**src/rtl/spi_cfg_pkg.sv**
```systemverilog
`default_nettype none
// ============================================================================
// Module      : spi_cfg_pkg
// Description : Shared state encoding, default widths and sizing helpers for
//               the serial configuration sequencer.
// Revision    : 1.0
// ============================================================================
package spi_cfg_pkg;

    typedef enum logic [2:0] {
        ST_PGRST = 3'd0,
        ST_IDLE  = 3'd1,
        ST_GRST  = 3'd2,
        ST_ADDR  = 3'd3,
        ST_DATA  = 3'd4,
        ST_GAP   = 3'd5,
        ST_FIN   = 3'd6
    } state_t;

    localparam int DEF_ADDR_W         = 5;
    localparam int DEF_DATA_W         = 30;
    localparam int DEF_NUM_WORDS      = 4;
    localparam int DEF_DIV            = 128;
    localparam int DEF_GRST_BITS      = 40;
    localparam int DEF_GAP_BITS       = 4;
    localparam int DEF_DATA_MSB_FIRST = 0;

    function automatic int idx_width(input int n);
        return (n <= 2) ? 1 : $clog2(n);
    endfunction

    function automatic int imax(input int a, input int b);
        return (a > b) ? a : b;
    endfunction

endpackage
`default_nettype wire

```
**src/rtl/spi_cfg_sequencer_bit_timer.sv**
```systemverilog
`default_nettype none
// ============================================================================
// Module      : spi_bit_timer
// Description : Clock-enable bit divider; flags the last cycle of each bit
//               and produces the registered serial clock.
// Revision    : 1.0
// ============================================================================
module spi_bit_timer #(
    parameter int DIV = 128
) (
    input  logic clk,
    input  logic rst_n,
    input  logic en,
    input  logic sck_en,
    output logic bit_end,
    output logic sck
);
    localparam int CNT_W = $clog2(2 * DIV);
    localparam logic [CNT_W-1:0] C_LAST = CNT_W'(2 * DIV - 1);
    localparam logic [CNT_W-1:0] C_HALF = CNT_W'(DIV);

    logic [CNT_W-1:0] r_cnt;
    logic [CNT_W-1:0] w_cnt_nxt;

    always_comb begin
        w_cnt_nxt = '0;
        if (en && (r_cnt != C_LAST)) begin
            w_cnt_nxt = r_cnt + 1'b1;
        end
    end

    // SCK is decoded from the next count so the flop is high exactly while
    // the count sits in the upper half of the bit.
    always_ff @(posedge clk or negedge rst_n) begin
        if (!rst_n) begin
            r_cnt <= '0;
            sck   <= 1'b0;
        end else begin
            r_cnt <= w_cnt_nxt;
            sck   <= sck_en && (w_cnt_nxt >= C_HALF);
        end
    end

    assign bit_end = en && (r_cnt == C_LAST);

endmodule
`default_nettype wire

```
**src/rtl/spi_cfg_sequencer.sv**
```systemverilog
`default_nettype none
// ============================================================================
// Module      : spi_cfg_sequencer
// Description : Table-driven serial configuration sequencer (GRST, slave
//               address, data and idle gap per word).
// Revision    : 1.0
// ============================================================================
module spi_cfg_sequencer
    import spi_cfg_pkg::*;
#(
    parameter int ADDR_W         = DEF_ADDR_W,
    parameter int DATA_W         = DEF_DATA_W,
    parameter int NUM_WORDS      = DEF_NUM_WORDS,
    parameter int DIV            = DEF_DIV,
    parameter int GRST_BITS      = DEF_GRST_BITS,
    parameter int GAP_BITS       = DEF_GAP_BITS,
    parameter int DATA_MSB_FIRST = DEF_DATA_MSB_FIRST
) (
    input  logic                              SCLK,
    input  logic                              RST,
    input  logic                              tbl_we,
    input  logic [idx_width(NUM_WORDS)-1:0]   tbl_addr,
    input  logic [ADDR_W+DATA_W-1:0]          tbl_wdata,
    input  logic [idx_width(NUM_WORDS):0]     num_words,
    input  logic                              start,
    input  logic                              rst_chip,
    output logic                              busy,
    output logic                              done,
    output logic [idx_width(NUM_WORDS)-1:0]   word_idx,
    output logic                              GRST,
    output logic                              REGSEL,
    output logic                              SIN,
    output logic                              SCK_O
);
    localparam int IDX_W = idx_width(NUM_WORDS);
    localparam int ENT_W = ADDR_W + DATA_W;
    localparam int BIT_W = $clog2(imax(imax(GRST_BITS, GAP_BITS), imax(ADDR_W, DATA_W)) + 1);
    localparam int AI_W  = idx_width(ADDR_W);
    localparam int DI_W  = idx_width(DATA_W);
    localparam logic [IDX_W:0] C_NW_MAX = (IDX_W + 1)'(NUM_WORDS);

    state_t             r_state, w_state_nxt;
    logic [BIT_W-1:0]   r_bit, w_bit_nxt;
    logic [IDX_W-1:0]   r_idx, w_idx_nxt;
    logic [IDX_W:0]     r_nw, w_nw_nxt, w_nw_clamp;
    logic [ENT_W-1:0]   r_tbl [NUM_WORDS];
    logic [ENT_W-1:0]   w_entry;
    logic [ADDR_W-1:0]  w_slave;
    logic [DATA_W-1:0]  w_data;
    logic [AI_W-1:0]    w_aidx;
    logic [DI_W-1:0]    w_didx;
    logic               w_we, w_word_end, w_last_word, w_bit_end;
    logic               w_grst_nxt, w_regsel_nxt, w_sin_nxt;

    assign busy     = (r_state != ST_IDLE) && (r_state != ST_FIN);
    assign done     = (r_state == ST_FIN);
    assign word_idx = r_idx;

    assign w_we        = tbl_we && !busy && ({1'b0, tbl_addr} < C_NW_MAX);
    assign w_nw_clamp  = (num_words > C_NW_MAX) ? C_NW_MAX : num_words;
    assign w_last_word = (({1'b0, r_idx} + 1'b1) >= r_nw);

    spi_bit_timer #(
        .DIV (DIV)
    ) u_bit_timer (
        .clk     (SCLK),
        .rst_n   (RST),
        .en      (busy),
        .sck_en  ((r_state == ST_PGRST) || (r_state == ST_GRST) ||
                  (r_state == ST_ADDR)  || (r_state == ST_DATA)),
        .bit_end (w_bit_end),
        .sck     (SCK_O)
    );

    always_comb begin
        w_state_nxt = r_state;
        w_bit_nxt   = r_bit;
        w_idx_nxt   = r_idx;
        w_nw_nxt    = r_nw;
        w_word_end  = 1'b0;
        case (r_state)
            ST_PGRST, ST_GRST: begin
                if (w_bit_end) begin
                    w_bit_nxt = r_bit + 1'b1;
                    if (r_bit == BIT_W'(GRST_BITS - 1)) begin
                        w_bit_nxt = '0;
                        if (r_state == ST_PGRST) w_state_nxt = ST_IDLE;
                        else                     w_state_nxt = (r_nw == '0) ? ST_FIN : ST_ADDR;
                    end
                end
            end
            ST_IDLE: begin
                if (start) begin
                    w_nw_nxt  = w_nw_clamp;
                    w_bit_nxt = '0;
                    w_idx_nxt = '0;
                    if (rst_chip)                w_state_nxt = ST_GRST;
                    else if (w_nw_clamp == '0)   w_state_nxt = ST_FIN;
                    else                         w_state_nxt = ST_ADDR;
                end
            end
            ST_ADDR: begin
                if (w_bit_end) begin
                    w_bit_nxt = r_bit + 1'b1;
                    if (r_bit == BIT_W'(ADDR_W - 1)) begin
                        w_bit_nxt   = '0;
                        w_state_nxt = ST_DATA;
                    end
                end
            end
            ST_DATA: begin
                if (w_bit_end) begin
                    w_bit_nxt = r_bit + 1'b1;
                    if (r_bit == BIT_W'(DATA_W - 1)) begin
                        w_bit_nxt = '0;
                        if (GAP_BITS > 0) w_state_nxt = ST_GAP;
                        else              w_word_end  = 1'b1;
                    end
                end
            end
            ST_GAP: begin
                if (w_bit_end) begin
                    w_bit_nxt = r_bit + 1'b1;
                    if (r_bit == BIT_W'(GAP_BITS - 1)) w_word_end = 1'b1;
                end
            end
            ST_FIN: begin
                w_state_nxt = ST_IDLE;
                w_idx_nxt   = '0;
            end
            default: w_state_nxt = ST_IDLE;
        endcase

        if (w_word_end) begin
            w_bit_nxt = '0;
            if (w_last_word) begin
                w_state_nxt = ST_FIN;
                w_idx_nxt   = '0;
            end else begin
                w_state_nxt = ST_ADDR;
                w_idx_nxt   = r_idx + 1'b1;
            end
        end
    end

    // Forward a same-cycle table write so a run started alongside it
    // shifts the new value from its very first bit.
    always_comb begin
        w_entry      = (w_we && (tbl_addr == w_idx_nxt)) ? tbl_wdata : r_tbl[w_idx_nxt];
        w_slave      = w_entry[ENT_W-1 -: ADDR_W];
        w_data       = w_entry[DATA_W-1:0];
        w_aidx       = AI_W'(ADDR_W - 1) - AI_W'(w_bit_nxt);
        w_didx       = (DATA_MSB_FIRST != 0) ? (DI_W'(DATA_W - 1) - DI_W'(w_bit_nxt)) : DI_W'(w_bit_nxt);
        w_grst_nxt   = (w_state_nxt == ST_PGRST) || (w_state_nxt == ST_GRST);
        w_regsel_nxt = (w_state_nxt == ST_ADDR);
        w_sin_nxt    = 1'b0;
        if (w_state_nxt == ST_ADDR)      w_sin_nxt = w_slave[w_aidx];
        else if (w_state_nxt == ST_DATA) w_sin_nxt = w_data[w_didx];
    end

    always_ff @(posedge SCLK or negedge RST) begin
        if (!RST) r_state <= ST_PGRST;
        else      r_state <= w_state_nxt;
    end

    always_ff @(posedge SCLK or negedge RST) begin
        if (!RST) begin
            r_bit  <= '0;
            r_idx  <= '0;
            r_nw   <= '0;
            GRST   <= 1'b1;
            REGSEL <= 1'b0;
            SIN    <= 1'b0;
        end else begin
            r_bit  <= w_bit_nxt;
            r_idx  <= w_idx_nxt;
            r_nw   <= w_nw_nxt;
            GRST   <= w_grst_nxt;
            REGSEL <= w_regsel_nxt;
            SIN    <= w_sin_nxt;
        end
    end

    always_ff @(posedge SCLK or negedge RST) begin
        if (!RST) begin
            for (int i = 0; i < NUM_WORDS; i++) r_tbl[i] <= '0;
        end else if (w_we) begin
            r_tbl[tbl_addr] <= tbl_wdata;
        end
    end

endmodule
`default_nettype wire
```
**config.mk**
```make
export PLATFORM = ihp-sg13g2
export DESIGN_NAME = spi_cfg_sequencer
export DESIGN_NICKNAME = d
export VERILOG_FILES = /design/src/rtl/spi_cfg_pkg.sv /design/src/rtl/spi_cfg_sequencer_bit_timer.sv /design/src/rtl/spi_cfg_sequencer.sv
export SDC_FILE = /design/constraint.sdc
export NUM_CORES = 1
export LEC_CHECK = 0
export BUFFER_PORTS_ARGS = -buffer_cell sg13g2_buf_2
export CORE_MARGIN = 17
export CORE_UTILIZATION = 45
export CTS_BUF_LIST = sg13g2_buf_4 sg13g2_buf_8
export CTS_CLUSTER_DIAMETER = 100
export CTS_CLUSTER_SIZE = 5
export DETAILED_ROUTE_END_ITERATION = 6
export PLACE_DENSITY = 0.73
export SYNTH_ARGS = -nofsm -noshare
export SYNTH_HDL_FRONTEND = slang
export SYNTH_SLANG_ARGS = --single-unit
```
**constraint.sdc**
```tcl
create_clock -name SCLK -period 4.7 [get_ports SCLK]
set_input_delay 0.235 -clock SCLK [delete_from_list [all_inputs] [get_ports SCLK]]
set_output_delay 0.235 -clock SCLK [all_outputs]
set_load 0.005 [all_outputs]
```
==> results.txt, run 1 <==
The flow ran to the end, but the final reports show violations. The checks that failed: fanout limit. The number of antenna violations at the first check in global routing came to 0. The TritonCTS clock tree is done.

The number of placed cells counting well taps is 767. The power per cell area came out at 183 mW/mm^2. The number of pins exceeding their max-slew limit in the final report is 0. The total grt overflow came out at 0. The maximum clock path buffer count is 3. The later pin in the worst-skew pair is clocked with a latency of 310 ps. The number of sinks handled by clock tree synthesis is 166. The maximum number of pins on one net before global-route repair is 17.

The data required time at the worst endpoint is 4890 ps. The routed length on Metal2 came out at 14,800 microns. The wire length on Metal4 is 857 microns. The min-delay analysis places its worst path in the category input port to flip-flop. The first global-routing pass estimated 45,000 microns of wire. The accumulated negative setup slack is 0 ps. The number of hold buffers added after CTS was 0.

The layout cell share with drive strength beyond 1 came out at 12.9%. The signal on the critical path passes through and4_1 -> and2_1 -> and4_1 -> mux2_1 -> buf_1 -> buf_1 -> mux4_1 -> a221oi_1 -> a221oi_1 -> a221oi_1 -> a221oi_1 -> a21o_1. The post-route worst setup slack came out at 1770 ps. The number of distinct standard cells referenced by the synthesized netlist came out at 35. The max-capacitance violation count came out at 0.

The total routing usage reported by global routing came out at 7.97%. Of all cell types, the one taking the most synthesized area is dfrbpq_1. The hold violation total from the final report came to 0.

The worst relative slew slack is 84.0%. The number of max-fanout violations in the final report is 1. The depth of the CTS H-tree is 5. The number of iterations in the first detailed-routing pass came out at 4. Counting flops and latches in the post-synthesis netlist gives 166. Summed over all cells, the static leakage comes to 1140 nW. On the critical path, the stage with the largest delay is an instance of buf_1. After synthesis, the most frequently instantiated cells are 184 x mux2_1, 166 x dfrbpq_1, 31 x buf_1.

The die boundary width came out at 220 microns. The sum of routed wire length over all layers came out at 28,600 microns. The dominant synthesized flop cell is dfrbpq_1. The start-to-end type of the worst setup path is flip-flop to flip-flop. The number of violations reported at the end of detailed-routing iteration 0 came out at 315. 0 antenna diodes ended up in the layout. In this run the post-CTS setup repair buffer count came out at 0. The netlist area before placement is 0.0156 sq mm.

Counting the buffers created by CTS gives 49. The effective utilization at floorplan came out at 46.3%. The routability-driven placement congestion ratio came out at 0.478. The total number of vias is 5,953. STA classifies the critical path endpoint as a flip-flop. The post-cts repair resize count is 0. After clock tree synthesis, the clock-pin slew on the worst setup and hold paths is 30 ps. The number of nets still failing antenna checks after routing is 0. The number of cells produced by synthesis came out at 694. STA classifies the critical path startpoint as a flip-flop.

The floorplan step set the die height to 220 microns. Across the placement rows, the number of tap cells is 0. The synthesis warning total came out at 1. The core area is 0.0336 sq mm.

A synthesized cell averages 22.4 sq um. Setup repair after global routing left no endpoint under its margin. The standard-cell row count is 48. Prior to clock tree synthesis, the placed netlist has a worst setup slack of 1780 ps. For this run, the slowest stage of the critical path takes 320 ps. The clock root buffer is buf_8. The per-cell via count in the routed design came out at 7.24.

The die covers 0.0484 sq mm. The worst clock skew is 7.33 ps. The number of standard cells in the layout, taps in and fillers out came out at 822. The total number of nets in the final design is 863. After detailed routing, no signal wire sits above Metal5. The number of remaining DRC errors is 0. Ranked by total cell area, the synthesized netlist is headed by dfrbpq_1 52%, mux2_1 21%, mux4_1 6.6%. The most repeated cell in the gate-level netlist after synthesis is mux2_1.

The growth of design area from synthesis to finish is 10.3%. At the pin with the least slew margin, the transition time is 401 ps. The via count of the first global-routing pass came out at 6,436. The arrival time of data at the critical path endpoint came out at 3120 ps. The number of nets in the synthesized netlist is 739. The HPWL after detailed placement is 21,400 microns. Among the stages of the critical path, the cell type that occurs most often is a221oi_1. The worst vdd rail ir drop is 2.06 mV.

The total I/O pin count is 53. Counting the fill cells in the layout gives 1,794. The fraction of the cycle the final worst path needs is 62.3%. Along the worst path, the maximum fanout reaches 8.

The area share of the largest cell type after synthesis is 52.2%. After detailed routing, the average wire length per cell comes to 34.8 microns. During placement, the flow inserted port buffers numbering 52. The fmax is 341 MHz. Sequential elements use 52.2% of the synthesized area.

The smallest clock period supported by the final layout is computed as 2930 ps. The number of endpoints failing setup at the final stage came out at 0. Wire segments on Metal3 add up to 12,900 microns in the final route.

The minimum hold slack is 153 ps.
## final timing paths
| kind | from | endpoint | slack (ps) | cells after the start |
|---|---|---|---|---|
| max | u_bit_timer.r_cnt[0]$_DFF_PN0_ | SIN$_DFF_PN0_ | 1770 | 12 |
| min | tbl_wdata[1] | r_tbl[106]$_DFFE_PN0P_ | 150 | 2 |
| max reg2reg | u_bit_timer.r_cnt[0]$_DFF_PN0_ | SIN$_DFF_PN0_ | 1770 | 12 |
| min reg2reg | r_tbl[8]$_DFFE_PN0P_ | r_tbl[8]$_DFFE_PN0P_ | 300 | 2 |
| max in group asynchronous | RST | r_tbl[50]$_DFFE_PN0P_ | 3120 | 7 |
| min in group asynchronous | RST | r_tbl[125]$_DFFE_PN0P_ | 170 | 1 |
## through the flow
step	utilization [%]	instance area (sq um)	total power [mW]
3_3_place_gp	47.5	16000	1.97
6_report	51.1	17200	3.14
4_1_cts	51.1	17200	3.15
5_1_grt	51.1	17200	3.21
3_5_place_dp	47.5	16000	1.97
2_1_floorplan	-	15600	1.92
## final cells by class
class | instances | area, sq um | area share (%)
clock buffers | 49 | 1160 | 6.73
clock inverters | 6 | 32.7 | 0.190
inverters | 17 | 94.3 | 0.549
multi-input cells | 455 | 6730 | 39.2
flip-flops and latches | 166 | 8130 | 47.4
repair buffers | 129 | 1030 | 6.00
## flip-flops by register name, indices dropped and copies added, names as in the netlist
register	count
GRST	1
REGSEL	1
SIN	1
r_bit	6
r_nw	3
r_state	3
r_tbl	140
u_bit_timer.r_cnt	8
u_bit_timer.sck	1
word_idx	2
## cell families after synthesis
kind of cell | after synthesis | share of synthesized area (%)
AO/OA/AOI/OAI | 70 | 4.51
XOR/XNOR | 10 | 0.932
buffers and inverters | 73 | 4.58
flip-flops | 166 | 52.2
multiplexers | 212 | 28.2
AND/OR/NAND/NOR | 163 | 9.58
## metal layers
metal	up-vias	track usage (%)
Metal5	-	0
Metal4	3	0.199
Metal3	151	12.8
Metal2	2861	19.6
Metal1	2938	-
## report_power, final
part           switching (mW)  total [mW]  internal [mW]
Clock                   0.419        1.19          0.766
Sequential           0.000461        1.90           1.90
Combinational          0.0378      0.0541         0.0163
## critical path, delay by kind of cell (launching register included)
family                 cells  cell delay, ps
multiplexers               2             580
AO/OA/AOI/OAI              5             650
flip-flops                 1             220
buffers and inverters      2             600
AND/OR/NAND/NOR            3             740
## cells in the final DEF, fill, tap and decap left out, drive strengths merged
cell type,synthesis,layout
mux2,185,185
buf,56,178
dfrbpq,166,166
nand2,30,30
o21ai,28,28
mux4,27,27
nor2,26,26
a21oi,24,24
inv,17,23
nand3,19,19
nor2b,16,16
nor3,14,14
and2,12,12
nand4,9,9
nand2b,9,9
a22oi,8,8
and4,6,6
a221oi,6,6
xor2,6,6
or2,5,5
nand3b,5,5
nor4,4,4
and3,4,4
a21o,4,4
xnor2,4,4
or3,2,2
or4,2,2
No activity file was read; power rests on OpenSTA's default activity.
==> run 2: changes to the inputs <==
Settings changed: ABC_AREA set to 1, PLACE_DENSITY 0.73 to 0.75.
Clock period 4.7 ns to 2.4 ns, I/O delays scaled along.
==> run 2 against run 1 <==
  * The run still ends with fanout limit unresolved
  * Cell count rose by 61%
  * Sequential power rose by 140%
  * Routed wire length rose by 14%
  * Sequential share of layout area shrank 3.4 points
  * Combinational power increased to 17 times the previous value
  * Worst setup slack got worse by 1800 ps
  * Synthesized cell count grew 61%
  * Register-to-register slack got worse by 1800 ps
  * Utilization is 2.1 points higher
  * Clock power increased by 95%
  * Critical path type unchanged
  * Critical endpoint unchanged
  * Largest cell class unchanged
==> results.txt, run 2 <==
The total routing usage reported by global routing was 8.63% (+0.66 points). The routing usage on Metal4 came out at 0.142% (-0.058 points). The per-cell via count in the routed design was 6.17 (-15%). The total I/O pin count is 53 (unchanged). The register with the most flip-flops is r_tbl. The number of nets still failing antenna checks after routing came out at 0 (unchanged).

The tree is rooted in a buf_8. The final reports fail on fanout limit. The most critical setup path has its startpoint at r_state[1]$_DFF_PN0_. Setup repair after global routing could not meet its margin everywhere.

The depth of the CTS H-tree is 5 (unchanged). The number of sinks handled by clock tree synthesis is 166 (unchanged). The number of distinct standard cells referenced by the synthesized netlist is 29 (-17%). For this run, the leading register cell type out of synthesis is dfrbpq_1.

The fraction of the cycle the final worst path needs came to 99.2% (+37 points). The number of antenna violations at the first check in global routing is 0 (unchanged). The routability-driven placement congestion ratio is 0.477 (-0.29%). The number of CTS-inserted buffers was 49 (unchanged).

The HPWL after detailed placement is 24,600 microns (+15%). The effective utilization at floorplan is 45.9% (-0.44 points). The post-synthesis xor/xnor area fraction came to 0.454% (-0.48 points). The number of iterations in the first detailed-routing pass is 5 (+1). The arrival time of data at the critical path endpoint is 2570 ps (-550 ps). The netlist area before placement is 0.0160 sq mm (+2.7%). The total grt overflow is 0 (unchanged).

The worst relative slew slack is 87.6% (+3.6 points). The average routed wire per standard cell came out at 24.7 microns (-29%). The maximum clock path buffer count came out at 3 (unchanged).

The Metal2 layer usage reported by global route is 20.9% (+1.4 points). The insertion delay to the later sink of the worst-skew pair came out at 310 ps (about the same). The diode insertion count for antenna repair is 0 (unchanged). The share of the synthesized area in compound gates (AO/OA/AOI/OAI) is 16.4% (+12 points). The worst vdd rail ir drop was 23.4 mV (+1000%). The simple-gate portion of the synthesized area was 24.0% (+14 points).

The standard-cell row count is 49 (+2.1%). The flow ran to the end, but the final reports show violations. In this run the most used layer during global routing was Metal2.

The max-capacitance violation count came out at 0 (unchanged). In this run the most critical hold path is launched from tbl_wdata[12]. TritonCTS built the clock tree.

The startpoint type of the worst setup path is a flip-flop. The top cell types in the final layout, fill and taps aside, are 236 x nand2_1, 210 x o21ai_1, 164 x dfrbpq_1, 127 x buf_1, 118 x inv_1. The post-synthesis average cell area is 14.3 sq um (-36%).

The routed length on Metal2 came out at 16,700 microns (+13%). The worst setup path is captured at a flip-flop. The synthesis warning total is 1 (unchanged). The number of max-fanout violations in the final report is 1 (unchanged). The total number of tap cells is 0 (unchanged).

The fraction of Metal3 tracks used by global routing is 14.1% (+1.3 points). The number of pins exceeding their max-slew limit in the final report was 0 (unchanged). The fmax is 420 MHz (+23%). By startpoint and endpoint, the worst setup path is classified as flip-flop to flip-flop. The clock transition time at the flip-flop clock pins of the worst setup and hold paths is 30 ps (about the same). The power per cell area came out at 418 mW/mm^2 (+130%). In this run the critical register-to-register path is launched from r_state[1]$_DFF_PN0_.

The area share of the largest cell type after synthesis is 50.9% (-1.4 points). The static power due to leakage is 1120 nW (-1.5%). The area of the die was 0.0495 sq mm (+2.3%). The post-layout minimum cycle time is 2380 ps (-547 ps). The die boundary width is 222 microns (+1.1%).

The number of violations reported at the end of detailed-routing iteration 0 is 477 (+51%). The hold violation total from the final report is 0 (unchanged). The largest fanout on the critical path is 8 (unchanged).

The multiplexer area fraction after synthesis came out at 0% (-28 points). In the final layout, the registers with the most flip-flops are r_tbl (140), u_bit_timer.r_cnt (8), r_bit (6). The layout cell share with drive strength beyond 1 came to 13.2% (+0.32 points). The number of endpoints failing setup at the final stage is 0 (unchanged). The number of cells produced by synthesis is 1,120 (+61%).

The vertical die dimension came out at 222 microns (+1.1%). The worst clock skew came out at 6.94 ps (-0.383 ps). The most common library cell in the layout ignoring fill and taps is nand2_1.

The wire length on Metal4 is 1490 microns (+74%). The total number of vias came out at 8,173 (+37%). The commonest cells after synthesis are 245 x nand2_1, 210 x o21ai_1, 166 x dfrbpq_1. The maximum number of pins on one net before global-route repair came out at 17 (unchanged). The Metal3 layer wire length in the routed design is 14,500 microns (+12%). The data required time at the worst endpoint came out at 2590 ps (-2300 ps). Yosys attributes the largest share of cell area to dfrbpq_1 51%, o21ai_1 12%, nand2_1 11%. By area, the combinational part of the netlist is dominated by simple AND/OR/NAND/NOR gates. The growth of design area from synthesis to finish came out at 15.9%. The worst slack after detailed placement came out at -81.8 ps (-1860 ps). The wire length of the first global-routing pass is 50,500 microns (+12%). The total number of nets in the final design is 1,365 (+58%). The sum of routed wire length over all layers is 32,700 microns (+14%). The via count of the first global-routing pass is 8,101 (+26%).

The sequential element share of the synthesized area is 50.9% (-1.4 points). The flip-flop and latch count after synthesis came out at 166 (unchanged). The number of remaining DRC errors came out at 0 (unchanged). The biggest area consumer among synthesized cells is dfrbpq_1. The core area came out at 0.0349 sq mm (+3.7%). The flip-flop count of the largest register after layout came out at 140 (unchanged). The min-delay analysis places its worst path in the category input port to flip-flop. The count of port buffers added during placement came out at 52 (unchanged). The total power after layout is 7.74 mW (+150%).

The actual slew at the worst max-slew pin is 310 ps (-91.0 ps). nand2_1 is the most common cell in the netlist. The post-synthesis net count came out at 1,165 (+58%). The post-route worst setup slack is 19.0 ps (-1750 ps).
## run 2: changes by cell type after synthesis, sizes merged, moves of 27 or more
| cell | delta |
|---|---|
| inv | +99 |
| o21ai | +182 |
| a21oi | +44 |
| nand2b | +40 |
| mux2 | -185 |
| nand3 | +47 |
| nand2 | +222 |
| mux4 | -27 |
| nor2 | +39 |
## run 2: what timing repair did
action | in CTS | in global routing
pin swaps | 4 | 18
resized for setup | 6 | 43
setup buffers | 4 | 14
hold buffers | 2 | 1
endpoints found under the hold margin | 2 | 1
endpoints found under the setup margin | 1 | 1
## run 2: critical path, stage by stage, from the launching register on
cell and delay (ps):
dfrbpq_1 220, nor2_1 70, nand2_1 60, inv_1 50, nor2_1 120, inv_2 90
nor3_2 160, nand3_1 140, buf_1 110, nand2_2 30, nand2_2 110, xnor2_1 180
nor2b_2 180, buf_8 110, buf_16 80, buf_1 80, nand2_1 60, nand3_1 50
nor2b_2 110, nand2_2 70, nand2_2 40, nand2_2 40, nand3_1 50, nand2_1 50
## run 2: final cells by class
type / instances / area (sq um)
Inverter: 116 / 642
Sequential cell: 166 / 8140
Clock buffer: 49 / 1160
Timing Repair Buffer: 219 / 1960
Multi-Input combinational cell: 768 / 6600
Clock inverter: 6 / 32.7
Fill cell: 1978 / 16300
## run 2: worst paths after layout
path | end | slack [ps] | depth (start not counted)
hold reg to reg | r_tbl[5]$_DFFE_PN0P_ | 290 | 2
hold / removal | r_tbl[12]$_DFFE_PN0P_ | 40 | 3
setup reg to reg | SIN$_DFF_PN0_ | 20 | 23
min in group asynchronous | r_tbl[47]$_DFFE_PN0P_ | 240 | 2
max in group asynchronous | r_tbl[71]$_DFFE_PN0P_ | 1560 | 4
setup / recovery | SIN$_DFF_PN0_ | 20 | 23
## run 2: kinds of logic (layout without fill, tap and decap cells)
logic type,after synthesis,count (layout)
flops,166,166
buf+inv,186,390
xor+xnor,5,5
simple gates,477,477
compound gates,286,286
## run 2: where the power goes
| part | total, mW | internal [mW] | switching [mW] |
|---|---|---|---|
| Clock | 2.32 | 1.50 | 0.817 |
| Sequential | 4.49 | 4.32 | 0.163 |
| Combinational | 0.933 | 0.380 | 0.553 |
## run 2: per-stage QoR
step | hold slack (ps) | cells | utilization, % | setup TNS [ps] | cell area [sq um]
2_1_floorplan | 217 | 1120 | - | 0 | 16000
4_1_cts | 0.326 | 1310 | 52.1 | 0 | 18200
3_5_place_dp | 280 | 1249 | 48.5 | -81.8 | 16900
3_3_place_gp | 269 | 1249 | 48.5 | 0 | 16900
5_1_grt | 20.9 | 1324 | 53.1 | -159 | 18500
6_report | 39.8 | 1324 | 53.1 | 0 | 18500
## run 2: layer usage
layer   share of wire [%]  vias up
Metal1                  -     4187
Metal5                  0        -
Metal3                 44      218
Metal2                 51     3768
Metal4                4.6        0
==> run 3: changes to the inputs <==
Settings changed: ABC_AREA 1 to unset.
==> run 3 against run 2 <==
  * The flow still finishes with violations (fanout limit)
  * Maximum frequency up 3.8%
  * Global-route usage down 0.97 points
  * Sequential share of layout area up 2.5 points
  * Critical path depth down 9
  * Total power down 20%
  * Clock skew about the same
  * First-iteration DRC count down 41%
  * Combinational power down 88%
==> results.txt, run 3 (synthesis results as in run 1) <==
The run finished, with violations left. The final reports fail on fanout limit. The number of antenna violations at the first check in global routing is 0 (unchanged).

The startpoint type of the worst setup path is a flip-flop. The depth of the CTS H-tree came out at 5 (unchanged). The vertical die dimension is 220 microns (-1.1%). The worst min-delay path category is input port to asynchronous set/reset pin.

The hold violation total from the final report was 0 (unchanged). The actual slew at the worst max-slew pin came out at 465 ps (+155 ps). The largest registers in the layout are r_tbl (140), u_bit_timer.r_cnt (8), r_bit (6). The HPWL after detailed placement is 20,500 microns (-17%). The data required time at the worst endpoint came out at 2590 ps (about the same). The worst setup path is of the flip-flop to flip-flop kind. The total number of tap cells is 0 (unchanged). The fraction of the cycle the final worst path needs came out at 95.6% (-3.6 points). The post-layout minimum cycle time came out at 2290 ps (-86.3 ps).

The power per cell area came to 351 mW/mm^2 (-16%). The routability-driven placement congestion ratio is 0.474 (-0.59%). The count of port buffers added during placement was 52 (unchanged). The standard-cell row count came to 48 (-2.0%). The share of the core filled with cells in the final layout was 52.1% (-1.0 points). The per-cell via count in the routed design is 6.97 (+13%). The via count of the first global-routing pass is 6,380 (-21%). The fill cell instance count of the final layout came out at 1,798 (-9.1%). The number of remaining DRC errors is 0 (unchanged). The number of iterations in the first detailed-routing pass came out at 4 (-1).

The accumulated negative setup slack is 0 ps (unchanged). The sum of routed wire length over all layers was 27,600 microns (-16%). The total number of nets in the final design came out at 891 (-35%).

The layout cell share with drive strength beyond 1 is 15.8% (+2.5 points). The maximum clock path buffer count came to 3 (unchanged). CTS placed an instance of buf_8 at the clock tree root. The total grt overflow came out at 0 (unchanged).

Setup repair after global routing could not meet its margin everywhere. The total I/O pin count came out at 53 (unchanged). The number of nets still failing antenna checks after routing is 0 (unchanged). Relative to the synthesized area, the layout overhead comes to 12.5%. The number of endpoints failing setup at the final stage was 0 (unchanged). The number of sinks handled by clock tree synthesis is 166 (unchanged). The combined area of the multi-input logic cells is 0.00673 sq mm (+2.0%). The insertion delay to the later sink of the worst-skew pair is 310 ps (about the same). The worst slack after detailed placement came out at 51.4 ps (+133 ps). The post-route worst setup slack is 105 ps (+86.3 ps).

The effective utilization at floorplan came out at 46.3% (+0.44 points). The maximum number of pins on one net before global-route repair is 17 (unchanged). The diode insertion count for antenna repair came out at 0 (unchanged). The area of the die came to 0.0484 sq mm (-2.2%). The storage element area is 0.00814 sq mm (about the same). The arrival time of data at the critical path endpoint came to 2490 ps (-80 ps).

The worst vdd rail ir drop came out at 3.24 mV (-86%). The worst setup path is captured at a flip-flop. The number of max-fanout violations in the final report came out at 1 (unchanged).

In the layout the commonest cells are 183 x mux2_1, 162 x dfrbpq_1, 84 x buf_1, 64 x buf_2, 53 x buf_8. The total number of vias is 5,927 (-27%). The number of CTS-inserted buffers came to 49 (unchanged).

The static power due to leakage came to 1120 nW (-0.46%). The largest fanout on the critical path came out at 6 (-2). The fmax came out at 436 MHz (+3.8%).

The total routing usage reported by global routing came to 7.66% (-0.97 points). The worst clock skew came out at 6.54 ps (-0.401 ps). The number of violations reported at the end of detailed-routing iteration 0 came to 281 (-41%).

The length in cells of the worst reg-to-reg path came out at 14 (-39%). The register with the most flip-flops is r_tbl. The average routed wire per standard cell came out at 32.5 microns (+32%). The flip-flop count of the largest register after layout is 140 (unchanged).

The die boundary width came out at 220 microns (-1.1%). The clock transition time at the flip-flop clock pins of the worst setup and hold paths came to 30 ps (about the same). The wire length of the first global-routing pass came out at 43,000 microns (-15%).

The library cell used most frequently in the layout, excluding fill and tap cells, is mux2_1. The number of pins exceeding their max-slew limit in the final report came out at 0 (unchanged). The worst relative slew slack is 81.4% (-6.2 points).

TritonCTS built the clock tree. The max-capacitance violation count came out at 0 (unchanged). The core area is 0.0336 sq mm (-3.5%).
==> run 3: cell types whose count changed in the layout (fill, tap and decap cells not counted), moves of 41 or more <==
cell / change
mux2_1: +183
nand2_1: -207
a21oi_1: -41
inv_1: -96
buf_1: -43
nand3_1: -47
o21ai_1: -182
==> run 3: worst max-delay path: stages (launching register included) <==
cell      delay, ps
dfrbpq_1        200
and4_1          180
buf_1           150
a221oi_1        120
or3_1           220
a22oi_1         160
buf_1           120
buf_1            90
mux4_1          230
nor2_1           60
or4_1           100
nand4_1         140
o21ai_1         150
nand4_1         140
a21o_1          130
==> run 3: final cells by class <==
class | instances | area share [%]
inverters | 17 | 0.559
flip-flops and latches | 166 | 46.5
multi-input cells | 455 | 38.4
clock buffers | 49 | 6.60
repair buffers | 157 | 7.76
clock inverters | 6 | 0.186
==> run 3: path summary, 6_finish.rpt <==
| path | startpoint | endpoint | slack (ps) |
|---|---|---|---|
| max | u_bit_timer.r_cnt[2]$_DFF_PN0_ | SIN$_DFF_PN0_ | 110 |
| min | RST | r_tbl[91]$_DFFE_PN0P_ | 40 |
| max reg2reg | u_bit_timer.r_cnt[2]$_DFF_PN0_ | SIN$_DFF_PN0_ | 110 |
| min reg2reg | u_bit_timer.r_cnt[0]$_DFF_PN0_ | u_bit_timer.r_cnt[0]$_DFF_PN0_ | 290 |
| max in group asynchronous | RST | r_tbl[110]$_DFFE_PN0P_ | 1570 |
| min in group SCLK | tbl_wdata[14] | r_tbl[49]$_DFFE_PN0P_ | 40 |
==> run 3: power by group <==
part	switching, mW	internal [mW]
logic	0.0757	0.0332
registers	0.000221	3.73
clock network	0.821	1.50
==> run 3: stage by stage <==
step	total power, mW	area [sq um]	std cells	hold slack [ps]
2_1_floorplan	3.77	15600	694	217
3_3_place_gp	3.86	16200	788	276
3_5_place_dp	3.86	16200	788	281
4_1_cts	6.17	17400	843	7.37
5_1_grt	6.30	17500	850	1.39
6_report	6.16	17500	850	35.8
==> run 3: metal layers <==
layer,routed length (microns),track usage [%]
Metal5,8,0.00721
Metal2,14200,18.2
Metal4,550,0.190
Metal3,12800,12.8
==> run 3: timing repair <==
action	in CTS	in global routing
setup buffers	0	6
hold endpoints to repair	0	1
gates resized for setup	0	13
setup endpoints to repair	0	1
hold buffers	0	1
